`config.mk`:
```
export PLATFORM = asap7
export DESIGN_NAME = uart_frame_parser_flat
export DESIGN_NICKNAME = d
export VERILOG_FILES = /design/src/rtl/uart_frame_parser_if.sv /design/src/rtl/uart_frame_parser.sv /design/src/flat_wrapper.sv
export SDC_FILE = /design/constraint.sdc
export NUM_CORES = 1
export LEC_CHECK = 0
export BUFFER_PORTS_ARGS = -buffer_cell BUFx3_ASAP7_75t_R
export CAP_MARGIN = 20
export CORE_UTILIZATION = 35
export CORNER = WC
export DETAILED_ROUTE_END_ITERATION = 7
export PLACE_DENSITY_LB_ADDON = 0.25
export SKIP_LAST_GASP = 1
export SYNTH_ARGS = -nofsm -noshare
export SYNTH_HDL_FRONTEND = slang
export SYNTH_SLANG_ARGS = --single-unit
```
`constraint.sdc`:
```
# times in ps, capacitances in fF
create_clock -name clk -period 690 [get_ports clk]
set_input_delay 69 -clock clk [delete_from_list [all_inputs] [get_ports clk]]
set_output_delay 69 -clock clk [all_outputs]
set_load 3 [all_outputs]
```
`src/rtl/uart_frame_parser_if.sv`:
```
// ============================================================================
// Module   : uart_frame_parser_if
// Brief    : Byte-stream, frame-hold and error-strobe bundle of uart_frame_parser.
// Revision : 1.0
// ============================================================================
`default_nettype none

interface uart_frame_parser_if;
    logic [7:0] rx_data;
    logic       rx_data_ready;
    logic       rx_endofpacket;
    logic       frm_valid;
    logic       frm_ack;
    logic [7:0] frm_cmd;
    logic [7:0] frm_len;
    logic [7:0] frm_rd_addr;
    logic [7:0] frm_rd_data;
    logic       err_chk;
    logic       err_len;
    logic       err_abort;
    logic       err_ovf;

    modport master (
        output rx_data, rx_data_ready, rx_endofpacket, frm_ack, frm_rd_addr,
        input  frm_valid, frm_cmd, frm_len, frm_rd_data,
        input  err_chk, err_len, err_abort, err_ovf
    );

    modport slave (
        input  rx_data, rx_data_ready, rx_endofpacket, frm_ack, frm_rd_addr,
        output frm_valid, frm_cmd, frm_len, frm_rd_data,
        output err_chk, err_len, err_abort, err_ovf
    );
endinterface

`default_nettype wire

```
`src/rtl/uart_frame_parser.sv`:
```
// ============================================================================
// Module   : uart_frame_parser
// Brief    : Parses SYNC/CMD/LEN/payload[/CHK] frames and holds one frame for a consumer.
//            Define UART_FRAME_PARSER_CHECKSUM_EN to require the trailing XOR check byte.
// Revision : 1.0
// ============================================================================
`default_nettype none

module uart_frame_parser #(
    parameter logic [7:0] SYNC_BYTE = 8'hA5,
    parameter int         MAX_LEN   = 16
) (
    input  wire logic          clk,
    input  wire logic          rst,
    uart_frame_parser_if.slave bus
);

    localparam int         c_AW      = (MAX_LEN > 1) ? $clog2(MAX_LEN) : 1;
    localparam int         c_DEPTH   = 1 << c_AW;
    localparam logic [8:0] c_MAX_LEN = 9'(MAX_LEN);

    localparam logic [2:0] S_IDLE    = 3'd0;
    localparam logic [2:0] S_CMD     = 3'd1;
    localparam logic [2:0] S_LEN     = 3'd2;
    localparam logic [2:0] S_PAYLOAD = 3'd3;
    localparam logic [2:0] S_HOLD    = 3'd5;
`ifdef UART_FRAME_PARSER_CHECKSUM_EN
    localparam logic [2:0] S_CHK     = 3'd4;
    localparam logic [2:0] c_DONE    = S_CHK;
`else
    localparam logic [2:0] c_DONE    = S_HOLD;
`endif

    logic [2:0] r_state;
    logic [7:0] r_cmd;
    logic [7:0] r_len;
    logic [7:0] r_idx;
    logic [7:0] r_rd_data;
    logic       r_err_len;
    logic       r_err_abort;
    logic       r_err_ovf;
    logic [7:0] r_mem [0:c_DEPTH-1];
`ifdef UART_FRAME_PARSER_CHECKSUM_EN
    logic [7:0] r_xor;
    logic       r_err_chk;
`endif

    logic [7:0] w_idx_nxt;
    logic       w_in_frame;
    logic       w_wr_en;

    assign w_idx_nxt  = r_idx + 8'd1;
    assign w_in_frame = (r_state == S_CMD) || (r_state == S_LEN) ||
                        (r_state == S_PAYLOAD)
`ifdef UART_FRAME_PARSER_CHECKSUM_EN
                        || (r_state == S_CHK)
`endif
                        ;
    // An end-of-packet coinciding with a byte aborts, so the byte is never written.
    assign w_wr_en    = (r_state == S_PAYLOAD) && bus.rx_data_ready && !bus.rx_endofpacket;

    always_ff @(posedge clk) begin
        if (rst) begin
            r_state     <= S_IDLE;
            r_cmd       <= 8'h00;
            r_len       <= 8'h00;
            r_idx       <= 8'h00;
            r_err_len   <= 1'b0;
            r_err_abort <= 1'b0;
            r_err_ovf   <= 1'b0;
`ifdef UART_FRAME_PARSER_CHECKSUM_EN
            r_xor       <= 8'h00;
            r_err_chk   <= 1'b0;
`endif
        end else begin
            r_err_len   <= 1'b0;
            r_err_abort <= 1'b0;
            r_err_ovf   <= 1'b0;
`ifdef UART_FRAME_PARSER_CHECKSUM_EN
            r_err_chk   <= 1'b0;
`endif
            if (w_in_frame && bus.rx_endofpacket) begin
                r_err_abort <= 1'b1;
                r_state     <= S_IDLE;
            end else begin
                case (r_state)
                    S_IDLE: begin
                        if (bus.rx_data_ready && (bus.rx_data == SYNC_BYTE))
                            r_state <= S_CMD;
                    end
                    S_CMD: begin
                        if (bus.rx_data_ready) begin
                            r_cmd   <= bus.rx_data;
`ifdef UART_FRAME_PARSER_CHECKSUM_EN
                            r_xor   <= bus.rx_data;
`endif
                            r_state <= S_LEN;
                        end
                    end
                    S_LEN: begin
                        if (bus.rx_data_ready) begin
                            if ({1'b0, bus.rx_data} > c_MAX_LEN) begin
                                r_err_len <= 1'b1;
                                r_state   <= S_IDLE;
                            end else begin
                                r_len   <= bus.rx_data;
                                r_idx   <= 8'h00;
`ifdef UART_FRAME_PARSER_CHECKSUM_EN
                                r_xor   <= r_xor ^ bus.rx_data;
`endif
                                r_state <= (bus.rx_data == 8'h00) ? c_DONE : S_PAYLOAD;
                            end
                        end
                    end
                    S_PAYLOAD: begin
                        if (bus.rx_data_ready) begin
                            r_idx <= w_idx_nxt;
`ifdef UART_FRAME_PARSER_CHECKSUM_EN
                            r_xor <= r_xor ^ bus.rx_data;
`endif
                            if (w_idx_nxt == r_len)
                                r_state <= c_DONE;
                        end
                    end
`ifdef UART_FRAME_PARSER_CHECKSUM_EN
                    S_CHK: begin
                        if (bus.rx_data_ready) begin
                            if (bus.rx_data == r_xor) begin
                                r_state <= S_HOLD;
                            end else begin
                                r_err_chk <= 1'b1;
                                r_state   <= S_IDLE;
                            end
                        end
                    end
`endif
                    S_HOLD: begin
                        // The held frame is never overwritten; late bytes are only reported.
                        if (bus.rx_data_ready)
                            r_err_ovf <= 1'b1;
                        if (bus.frm_ack)
                            r_state <= S_IDLE;
                    end
                    default: r_state <= S_IDLE;
                endcase
            end
        end
    end

    always_ff @(posedge clk) begin
        if (w_wr_en)
            r_mem[r_idx[c_AW-1:0]] <= bus.rx_data;
    end

    always_ff @(posedge clk) begin
        if (rst)
            r_rd_data <= 8'h00;
        else if ({1'b0, bus.frm_rd_addr} < c_MAX_LEN)
            r_rd_data <= r_mem[bus.frm_rd_addr[c_AW-1:0]];
        else
            r_rd_data <= 8'h00;
    end

    assign bus.frm_valid   = (r_state == S_HOLD);
    assign bus.frm_cmd     = r_cmd;
    assign bus.frm_len     = r_len;
    assign bus.frm_rd_data = r_rd_data;
    assign bus.err_len     = r_err_len;
    assign bus.err_abort   = r_err_abort;
    assign bus.err_ovf     = r_err_ovf;
`ifdef UART_FRAME_PARSER_CHECKSUM_EN
    assign bus.err_chk     = r_err_chk;
`else
    assign bus.err_chk     = 1'b0;
`endif

endmodule

`default_nettype wire

```
`src/flat_wrapper.sv`:
```
// flat-port wrapper written by rule: the top's interface ports become plain ports
module uart_frame_parser_flat 
#(
    parameter logic [7:0] SYNC_BYTE = 8'hA5,
    parameter int         MAX_LEN   = 16
)
  (clk, rst, bus_rx_data, bus_rx_data_ready, bus_rx_endofpacket, bus_frm_ack, bus_frm_rd_addr, bus_frm_valid, bus_frm_cmd, bus_frm_len, bus_frm_rd_data, bus_err_chk, bus_err_len, bus_err_abort, bus_err_ovf);
  uart_frame_parser_if bus_i ();
  input  wire logic clk;
  input  wire logic rst;
  input wire logic [$bits(bus_i.rx_data)-1:0] bus_rx_data;
  input wire logic [$bits(bus_i.rx_data_ready)-1:0] bus_rx_data_ready;
  input wire logic [$bits(bus_i.rx_endofpacket)-1:0] bus_rx_endofpacket;
  input wire logic [$bits(bus_i.frm_ack)-1:0] bus_frm_ack;
  input wire logic [$bits(bus_i.frm_rd_addr)-1:0] bus_frm_rd_addr;
  output wire logic [$bits(bus_i.frm_valid)-1:0] bus_frm_valid;
  output wire logic [$bits(bus_i.frm_cmd)-1:0] bus_frm_cmd;
  output wire logic [$bits(bus_i.frm_len)-1:0] bus_frm_len;
  output wire logic [$bits(bus_i.frm_rd_data)-1:0] bus_frm_rd_data;
  output wire logic [$bits(bus_i.err_chk)-1:0] bus_err_chk;
  output wire logic [$bits(bus_i.err_len)-1:0] bus_err_len;
  output wire logic [$bits(bus_i.err_abort)-1:0] bus_err_abort;
  output wire logic [$bits(bus_i.err_ovf)-1:0] bus_err_ovf;
  assign bus_i.rx_data = bus_rx_data;
  assign bus_i.rx_data_ready = bus_rx_data_ready;
  assign bus_i.rx_endofpacket = bus_rx_endofpacket;
  assign bus_i.frm_ack = bus_frm_ack;
  assign bus_i.frm_rd_addr = bus_frm_rd_addr;
  assign bus_frm_valid = bus_i.frm_valid;
  assign bus_frm_cmd = bus_i.frm_cmd;
  assign bus_frm_len = bus_i.frm_len;
  assign bus_frm_rd_data = bus_i.frm_rd_data;
  assign bus_err_chk = bus_i.err_chk;
  assign bus_err_len = bus_i.err_len;
  assign bus_err_abort = bus_i.err_abort;
  assign bus_err_ovf = bus_i.err_ovf;
  uart_frame_parser #(.SYNC_BYTE(SYNC_BYTE), .MAX_LEN(MAX_LEN)) u_core (.clk(clk), .rst(rst), .bus(bus_i));
endmodule
```
After elaboration in Yosys (flattened, before gate mapping)
Memory sizes are Yosys's and may differ from the RTL's. A register that Yosys moved wholly into a read port is not among the register bits.
Index checks and enable logic that the tools add are counted.
- register bits: 30
- bits in writable memories: 128
- output and inout bits: 29
- logic and storage cells: 66
- memories kept: 1
- memory list (memory ; words ; width ; read ports ; clocked after memory_dff ; write ports ; line ; RTL):
    u_core.r_mem ; 16 ; 8 ; 1 ; 1 ; 1 ; uart_frame_parser.sv:42 ; logic [7:0] r_mem [0:c_DEPTH-1];
- $add $sub $neg: 1
- magnitude comparators: 2
- equality and inequality tests: 13
- mux-type cells: 18
- bitwise logic cells: 6
- reductions and logical operators: 18
- operators by type and width (operator ; number):
    $mux W3 ; 8
    $mux W8 ; 3
    $pmux W8 S2 ; 1
    $pmux W3 S5 ; 1
    $ne A2 B2 Y1 const B ; 6
    $add A8 B1 Y8 const B ; 1
    $eq A8 B8 Y1 ; 1
    $eq A8 B8 Y1 const B ; 1
    $gt A8 B5 Y1 const B ; 1
    $logic_not A8 Y1 ; 1
    $lt A8 B5 Y1 const B ; 1
    $eq A3 B2 Y1 const B ; 2
    $not A1 Y1 ; 6
    $reduce_and A6 Y1 ; 1
    $mux W1 ; 5
    $reduce_and A5 Y1 ; 1
    $logic_and A1 B1 Y1 ; 4
    $reduce_and A4 Y1 ; 1
    $reduce_or A2 Y1 ; 2
    $reduce_or A4 Y1 ; 1
    $eq A3 B1 Y1 const B ; 1
    $eq A3 B3 Y1 const B ; 1
    $logic_not A3 Y1 ; 1
    $reduce_and A3 Y1 ; 1
    5 further kinds ; 6

Longest topological paths before layout
Gate-level depths: netlist (run 1).
- depth after elaboration: 6
- gate-level depth with buffers: 8
- depth with buffers taken out: 6

Least setup slack after synthesis (run 1)
Ideal clock, no wire load.
- path kind: reg-to-reg
- start point: register u_core.r_state[1]
- end point: memory u_core.r_mem[14][5]
- setup time: 28.3 ps
- arrival: 456.9 ps
- slack: 204.8 ps
- cell stages (with the launch flop): 9
- clock period less this slack: 485.2 ps
- path through: DFFHQNx1 -> INVx2 -> AND5x2 -> NAND2x1 -> OR4x1 -> BUFx3 -> BUFx3 -> NAND2x1 -> OA21x2
- cells in the longest elaborated chain, start to end: 5
- RTL lines (what ; line ; RTL):
    from (decl) ; uart_frame_parser.sv:34 ; logic [2:0] r_state;
    from (signal assigned) ; uart_frame_parser.sv:111 ; r_state <= (bus.rx_data == 8'h00) ? c_DONE : S_PAYLOAD;
    from (signal assigned) ; uart_frame_parser.sv:122 ; r_state <= c_DONE;
    $eq A3 B2 Y1 ; uart_frame_parser.sv:60 ; assign w_wr_en = (r_state == S_PAYLOAD) && bus.rx_data_ready && !bus.rx_endofpacket;
    $logic_and A1 B1 Y1 (2 in series) ; uart_frame_parser.sv:60 ;
    $mux W1 ; uart_frame_parser.sv:151 ; if (w_wr_en)
    $mux W1 (implied by the code) ; uart_frame_parser.sv:152 ; r_mem[r_idx[c_AW-1:0]] <= bus.rx_data;
    to (decl) ; uart_frame_parser.sv:42 ;
Every way passes these cells.

Worst setup path after layout (run 1)
- start point: register u_core.r_state[0]
- end point: memory u_core.r_mem[14][1]
Same word-level chain as after synthesis.

==> flow_summary.yaml, run 1 <==
floorplanning:
  die-area_um2: 419
  die_y_um: 20.5
  num_rows: 68
  core_um2: 338
  initial_utilization_pct: 35.3
  die_x_um: 20.5
  ios: 50
worst_setup_path:
  worst_ep_required_time_ps: 792
  crit_start: "u_core.r_state[0]"
  cp.arrival_ps: 657
  critPathLaunchType: "register"
  crit_fanout: 16
  path_delay_family: "simple AND/OR/NAND/NOR gates"
  crit_path_end_kind: "register"
  critPathMostFrequentCell: "NAND2x1"
  crit_chain: "INVx2, AND5x2, NAND2x1, OR4x1, NAND2x1, OA21x2"
  critical_path_class: "register to register"
  critPathBufInv: 1
  critPathSlowestCell: "OR4x1"
  r2r_start: "u_core.r_state[0]"
  max_stage_delay_ps: 141
sta:
  setup_tns_ps: 0
  fin_skew_ps: 9.06
  fmax_mhz: 1800
  timing.final.hold_violations: 0
  worst_slew_pin_slew_ps: 237
  final.min_clock_period_ps: 555
  rsz0062_at_grt: "false"
  fin_crit_sh_pct: 80.4
  slew_violations: 0
  slew-limit-headroom_pct: 26.1
  finalSetupViolCount: 0
finish:
  fillers: 1644
  area_delta_synth_final_pct: 6.12
  insertedDiodeCount: 0
  regArea_um2: 48.4
  final_nets: 969
  layout-drive-gt1-share_pct: 34.5
  fin_area_um2: 127
  multiInputGateArea_um2: 58.0
cts:
  cts-root-buf: "BUFx4"
  cts.sinks: 166
  clock_path_buffers: 2
  cts_resized: 0
  path_clk_slew_ps: 26
  cts_setup_buffers: 0
  cts_tree: "built"
  clk_latency_ps: 128
  htree_levels: 4
  cts_buffers: 17
grt:
  grt_pass1_vias: 7147
  gr-total-overflow: 0
  grt_max_degree: 50
  grt_use_total_pct: 7.41
  grt_pass1_wl_um: 3850
synth:
  synth_ff_type: "DFFHQNx1"
  synth_common_cells: "166 x DFFHQNx1, 164 x NAND2x1, 128 x OA21x2, 110 x INVx1, 79 x OA211x2"
  synth-seq-cells: 166
  netlist_instances: 962
  yosysTopAreaCell: "DFFHQNx1"
  ys_types: 36
  synth_top_area_share_pct: 40.5
  syn_avg_cell_area_um2: 0.124
  syn-num-nets: 983
  async_flop_share_pct: 0
  netlist_top_cells_area: "DFFHQNx1 41%, NAND2x1 12%, OA21x2 11%"
  yosysWarnings: 1
  yosysSeqAreaShare_pct: 40.5
  syn_area_um2: 119
  yosysMostFrequentCell: "DFFHQNx1"
hold_path:
  hold_start: "bus_rx_data[6]"
  hold_class: "input port to register"
drt:
  via_per_inst: 7.24
  ant_nets: 0
  drt_wl_total_um: 2500
  drc: 0
  num_vias: 7937
  detail_route.wl_per_cell_um: 2.28
  drt_iter0_drc: 236
  first_pass_iters: 4
place:
  placed_area_um2: 121
  hpwl_um: 1580
  routabilityCongestion: 0.541
  io_buffers: 48
pwr:
  power_density_nw_per_um2: 4190
  p_leak_nw: 1660
  ir_worst_vdd_v: 0.00156
job:
  maxCapViolCount: 0
outcome:
  status: "finished clean"
layout make-up:
cell class | instances | share of cell area [%]
multi-input cells | 587 | 45.7
flip-flops and latches | 166 | 38.2
repair buffers | 61 | 4.22
inverters | 114 | 3.98
clock buffers | 23 | 3.64
well taps | 136 | 3.13
clock inverters | 9 | 1.06
tie cells | 1 | 0.0345
timing repair:
item,4_1_cts,5_1_grt
endpoints found under the setup margin,0,0
hold buffers,4,0
endpoints found under the hold margin,7,0
cell usage in the layout, fill, tap and decap left out, types with 10 or more instances in the layout:
| master | synthesis | routed |
|---|---|---|
| DFFHQNx1 | 166 | 166 |
| NAND2x1 | 164 | 164 |
| OA21x2 | 128 | 128 |
| INVx1 | 110 | 110 |
| OA211x2 | 79 | 79 |
| AO21x1 | 62 | 62 |
| BUFx3 | 9 | 48 |
| OR3x1 | 43 | 43 |
| AND3x1 | 30 | 30 |
| NOR2x1 | 21 | 21 |
| BUFx10 | 0 | 19 |
| BUFx2 | 76 | 10 |
routing by layer:
| layer | track usage [%] | vias to the layer above | routed length [um] |
|---|---|---|---|
| M4 | 1.99 | 18 | 172 |
| M5 | 1.28 | 0 | 21 |
| M2 | 18.8 | 4471 | 1140 |
| M1 | - | 3157 | - |
| M3 | 14.0 | 291 | 1170 |
| M6 | 0 | 0 | 0 |
| M7 | 0 | - | 0 |
power breakdown:
part / switching (mW) / internal, mW / total [mW]
clock: 0.0921 / 0.115 / 0.207
sequential: 0.00565 / 0.243 / 0.249
combinational: 0.0364 / 0.0373 / 0.0747
total: 0.134 / 0.395 / 0.531
final timing paths:
kind                                            end  slack, ps  depth (start not counted)
worst max-delay path            u_core.r_mem[14][1]        135                          6
worst min-delay path             u_core.r_mem[3][6]          9                          2
worst max register to register  u_core.r_mem[14][1]        135                          6
worst min register to register   u_core.r_mem[6][3]         97                          2
stage by stage:
stage / total power, mW / utilization, % / hold WS (ps) / instances / setup slack [ps]
2_1_floorplan: 0.321 / - / 72.9 / 962 / 205
3_3_place_gp: 0.331 / 35.6 / 97.4 / 1061 / 145
5_1_grt: 0.544 / 37.5 / 3.86 / 1097 / 113
3_5_place_dp: 0.331 / 35.6 / 97.0 / 1061 / 147
6_report: 0.531 / 37.5 / 9.48 / 1097 / 135
4_1_cts: 0.533 / 37.5 / 5.87 / 1097 / 143
worst register-to-register path: cells and delay by family (launching register included):
family,cells,stage delay (ps)
buffers and inverters,1,47
AO/OA/AOI/OAI,1,39
AND/OR/NAND/NOR,4,329
flip-flops,1,116
state kept, by name, summed over array words and instances, names as in the netlist:
name                    count
u_core.bus.err_abort        1
u_core.r_idx                8
u_core.bus.err_ovf          1
u_core.bus.frm_cmd          8
u_core.r_mem              128
u_core.bus.frm_rd_data      8
u_core.bus.err_len          1
u_core.bus.frm_len          8
u_core.r_state              3
kinds of logic after synthesis:
kind of cell	after synthesis	synth area share, %
other cells	1	0.0366
buf+inv	208	10.9
compound gates	289	25.7
flops	166	40.5
xor+xnor	10	1.34
simple gates	288	21.5
No activity file was read; power rests on OpenSTA's default activity.
==> inputs of run 2 (changes only) <==
clock period = 540 ps   (was 690 ps; I/O delays follow)
==> run 2 against run 1 <==
Clock power increased by 29%. Wire length about the same. Global-route usage about the same. Combinational power increased by 35%. Final area increased by 2.5%. Core utilization increased by 0.93 points. Clock skew increased by 1.7 ps. Hold slack improved by 0.21 ps. Count of clock-buffer cells in the layout decreased by 2. Largest cell class unchanged. Cell count increased by 3.3%. Die area unchanged. Via count increased by 0.21%.
==> flow_summary.yaml, run 2 (same netlist as run 1, synthesis figures left out) <==
sta:
  worst_slew_pin_slew_ps: 202
  finalSetupViolCount: 0
  fin_skew_ps: 10.7
  fmax_mhz: 2090
  setup_tns_ps: 0
  slew-limit-headroom_pct: 36.7
  final.min_clock_period_ps: 479
  timing.final.hold_violations: 0
  rsz0062_at_grt: "false"
  fin_crit_sh_pct: 88.6
  timing.hold.ws_ps: 9.69
  slew_violations: 0
cts:
  cts_setup_buffers: 0
  clock_path_buffers: 2
  clk_latency_ps: 130
  htree_levels: 4
  cts_buffers: 17
  cts_tree: "built"
  cts.sinks: 166
  path_clk_slew_ps: 25
  cts-root-buf: "BUFx4"
hold_path:
  hold_class: "input port to register"
floorplanning:
  ios: 50
  die-area_um2: 419
  num_rows: 68
  initial_utilization_pct: 35.3
  die_y_um: 20.5
  die_x_um: 20.5
  core_um2: 338
drt:
  dr.max_layer_used: "M5"
  drc: 0
  drt_wl_total_um: 2500
  wirelength_m2_um: 1110
  drt_iter0_drc: 186
  num_vias: 7954
  route.m3.wl_um: 1190
  via_per_inst: 7.02
  detail_route.wl_per_cell_um: 2.21
  ant_nets: 0
  wl_m4_um: 162
  first_pass_iters: 4
pwr:
  p_leak_nw: 1710
  power_density_nw_per_um2: 5260
  ir_worst_vdd_v: 0.00221
grt:
  grt_max_degree: 46
  gr-total-overflow: 0
  grt_pass1_wl_um: 3850
  grt_use_total_pct: 7.41
  grt_pass1_vias: 7182
finish:
  insertedDiodeCount: 0
  largest_reg_flops: 128
  final_nets: 1005
  area_delta_synth_final_pct: 8.75
  final_common_cell: "DFFHQNx1"
  layout-drive-gt1-share_pct: 36.9
  fillers: 1648
  final_cell_mix: "166 x DFFHQNx1, 164 x NAND2x1, 128 x OA21x2"
worst_setup_path:
  critPathLaunchType: "register"
  critical_path_class: "register to register"
  worst_ep_required_time_ps: 645
  crit_fanout: 16
  cp.arrival_ps: 583
  crit_path_end_kind: "register"
place:
  hpwl_um: 1600
  routabilityCongestion: 0.540
  io_buffers: 48
outcome:
  status: "finished clean"
job:
  maxCapViolCount: 0
-- run 2: per-stage QoR --
step	total power [mW]	instances	setup WS, ps	util [%]	area, um^2
CTS	0.685	1133	62.2	38.4	130
floorplan	0.410	962	54.8	-	119
finish	0.683	1133	61.4	38.4	130
global placement	0.426	1088	63.5	36.3	123
detailed placement	0.426	1088	64.2	36.3	123
global route	0.701	1133	39.0	38.4	130
-- run 2: final cells by class --
| type | count | area [um^2] | share of cell area [%] |
|---|---|---|---|
| multi-input cells | 587 | 58.0 | 44.6 |
| clock inverters | 11 | 2.03 | 1.56 |
| inverters | 114 | 5.04 | 3.88 |
| well taps | 136 | 3.97 | 3.05 |
| clock buffers | 21 | 4.29 | 3.30 |
| repair buffers | 97 | 8.14 | 6.26 |
| flip-flops and latches | 166 | 48.4 | 37.3 |
| tie cells | 1 | 0.0437 | 0.0337 |
-- run 2: metal layers --
| metal | GRT usage (%) | vias up |
|---|---|---|
| M7 | 0 | - |
| M6 | 0 | 0 |
| M5 | 1.68 | 0 |
| M4 | 2.11 | 29 |
| M3 | 14.1 | 283 |
| M2 | 18.3 | 4413 |
| M1 | - | 3229 |
-- run 2: where the power goes --
group | switching [mW] | leakage [nW] | internal (mW) | total [mW]
sequential | 0.00588 | 496 | 0.310 | 0.316
combinational | 0.0487 | 1110 | 0.0509 | 0.101
clock | 0.124 | 110 | 0.142 | 0.266
-- run 2: path summary, 6_finish.rpt --
| path | from | cells after the start | endpoint | slack (ps) |
|---|---|---|---|---|
| worst max-delay path | u_core.r_state[2] | 7 | u_core.r_mem[6][6] | 61 |
| worst min-delay path | bus_rx_data_ready | 4 | u_core.bus.err_ovf | 10 |
| worst max register to register | u_core.r_state[2] | 7 | u_core.r_mem[6][6] | 61 |
| worst min register to register | u_core.r_mem[2][2] | 2 | u_core.r_mem[2][2] | 98 |
-- run 2: critical path, stage by stage (launching register included) --
cell and delay (ps):
DFFHQNx1 81, BUFx2 54, AND5x2 81, NAND2x1 45, OR4x1 64, BUFx2 63
NAND2x1 30, OA21x2 35
-- run 2: repair_timing --
action | in CTS | in global routing
resized for setup | 0 | 0
hold buffers | 13 | 0
hold endpoints to repair | 104 | 0
==> inputs of run 3 (changes only) <==
RECOVER_POWER = 25   (was not set)
SLEW_MARGIN = 5   (was not set)
==> run 3 against run 2 <==
Register-to-register slack is essentially flat. Sequential share of layout area grew 0.12 points. Total power about the same. Count of clock-buffer cells in the layout is the same. Clock skew barely moved. Worst setup slack lost 1.1 ps. Sequential power hardly changed. Cell count did not move. Critical endpoint unchanged. Largest cell class unchanged.
==> flow_summary.yaml, run 3 (same netlist as run 1, synthesis figures left out) <==
grt:
  grt_pass1_vias: 7182
  gr-total-overflow: 0
  grt_use_total_pct: 7.41
  grt_max_degree: 46
  grt_pass1_wl_um: 3850
worst_setup_path:
  reg2reg_depth: 7
  critPathLaunchType: "register"
  critPathSlowestCell: "AND5x2"
  crit_start: "u_core.r_state[2]"
  critical_path_class: "register to register"
  max_stage_delay_ps: 81
  crit_chain: "BUFx2, AND5x2, NAND2x1, OR4x1, BUFx2, NAND2x1, OA21x2"
  crit_fanout: 16
  crit_path_end: "u_core.r_mem[6][6]"
  crit_path_end_kind: "register"
  worst_ep_required_time_ps: 645
  ff2ff_setup_slack_ps: 60
  r2r_start: "u_core.r_state[2]"
  r2r_end: "u_core.r_mem[6][6]"
  cp.arrival_ps: 584
cts:
  cts_tree: "built"
  cts_buffers: 17
  cts-root-buf: "BUFx4"
  clock_path_buffers: 2
  htree_levels: 4
  clk_latency_ps: 130
  cts.sinks: 166
  path_clk_slew_ps: 25
  cts_resized: 0
pwr:
  p_seq_share_pct: 46.3
  clkPwrFrac_pct: 39.0
  intPower_uw: 502
  pwr-share-comb_pct: 14.7
  ir_worst_vdd_v: 0.00221
  p_leak_nw: 1680
  power.net_switching_uw: 179
  switching_share_pct: 26.2
  power_density_nw_per_um2: 5270
sta:
  finalSetupViolCount: 0
  slew_violations: 0
  timing.final.hold_violations: 0
  setup_tns_ps: 0
  rsz0062_at_grt: "false"
  fin_crit_sh_pct: 88.8
  fin_skew_ps: 10.8
  final.min_clock_period_ps: 480
  fmax_mhz: 2080
  slew-limit-headroom_pct: 36.1
  worst_slew_pin_slew_ps: 205
floorplanning:
  die_y_um: 20.5
  num_rows: 68
  ios: 50
  core_um2: 338
  die-area_um2: 419
  die_x_um: 20.5
  initial_utilization_pct: 35.3
place:
  hpwl_um: 1600
  io_buffers: 48
  routabilityCongestion: 0.540
hold_path:
  hold_class: "input port to register"
  hold_start: "bus_rx_data_ready"
  whs_path_depth: 4
finish:
  area_delta_synth_final_pct: 8.41
  final_nets: 1005
  largest_reg_flops: 128
  fin_util_pct: 38.3
  final_cell_mix: "166 x DFFHQNx1, 164 x NAND2x1, 128 x OA21x2"
  insertedDiodeCount: 0
  final_common_cell: "DFFHQNx1"
  layout-drive-gt1-share_pct: 36.9
drt:
  ant_nets: 0
  num_vias: 7963
  drt_wl_total_um: 2510
  drt_iter0_drc: 201
  via_per_inst: 7.03
  detail_route.wl_per_cell_um: 2.21
  first_pass_iters: 3
  drc: 0
job:
  maxCapViolCount: 0
outcome:
  status: "finished clean"
[run 3: cell types whose count changed in the layout (fill, tap and decap cells not counted)]
| cell | delta |
|---|---|
| BUFx2 | +28 |
| BUFx3 | -28 |
[run 3: per-layer routing]
metal	share of wire (%)	global-route usage, %	wire [um]
M2	45	18.3	1140
M3	47	14.1	1190
M4	5.7	2.11	144
M5	1.6	1.68	39
M6	0	0	0
M7	0	0	0
[run 3: per-stage QoR]
step | setup WS [ps] | std cells | area [um^2] | power [mW] | hold WS, ps
2_1_floorplan | 54.8 | 962 | 119 | 0.410 | 57.9
3_3_place_gp | 63.5 | 1088 | 123 | 0.426 | 91.8
3_5_place_dp | 64.2 | 1088 | 123 | 0.426 | 90.9
4_1_cts | 62.2 | 1133 | 130 | 0.685 | 5.14
5_1_grt | 39.0 | 1133 | 129 | 0.700 | 3.01
6_report | 60.3 | 1133 | 129 | 0.682 | 9.35
[run 3: critical path, delay by kind of cell (launching register included)]
| family | cells | cell delay, ps |
|---|---|---|
| DFF | 1 | 81 |
| buffers and inverters | 2 | 118 |
| AOI/OAI and AO/OA | 1 | 35 |
| and+or+nand+nor | 4 | 221 |
[run 3: timing repair]
action,4_1_cts,5_1_grt
endpoints found under the hold margin,104,0
hold buffers,13,0
setup buffers,0,0
[run 3: final cells by class]
| cell class | count | area, um^2 |
|---|---|---|
| clock buffer | 21 | 4.29 |
| inverter | 114 | 5.04 |
| clock inverter | 11 | 2.03 |
| tap | 136 | 3.97 |
| timing repair buffer | 97 | 7.73 |
| fill | 1653 | 209 |
| sequential | 166 | 48.4 |
| multi-input combinational | 587 | 58.0 |
| tie | 1 | 0.0437 |
[run 3: worst min-delay path by stage]
stage	end
2_1_floorplan	u_core.bus.err_ovf
3_3_place_gp	u_core.bus.err_ovf
3_5_place_dp	u_core.bus.err_ovf
4_1_cts	u_core.bus.err_ovf
5_1_grt	u_core.bus.err_ovf
6_report	u_core.bus.err_ovf
[run 3: power by group through the flow]
stage	Clock [mW]	Sequential [mW]	Combinational [mW]
2_1_floorplan	0	0.327	0.0833
3_3_place_gp	0	0.326	0.0996
3_5_place_dp	0	0.326	0.0995
4_1_cts	0.268	0.316	0.101
5_1_grt	0.278	0.317	0.106
6_report	0.266	0.316	0.100
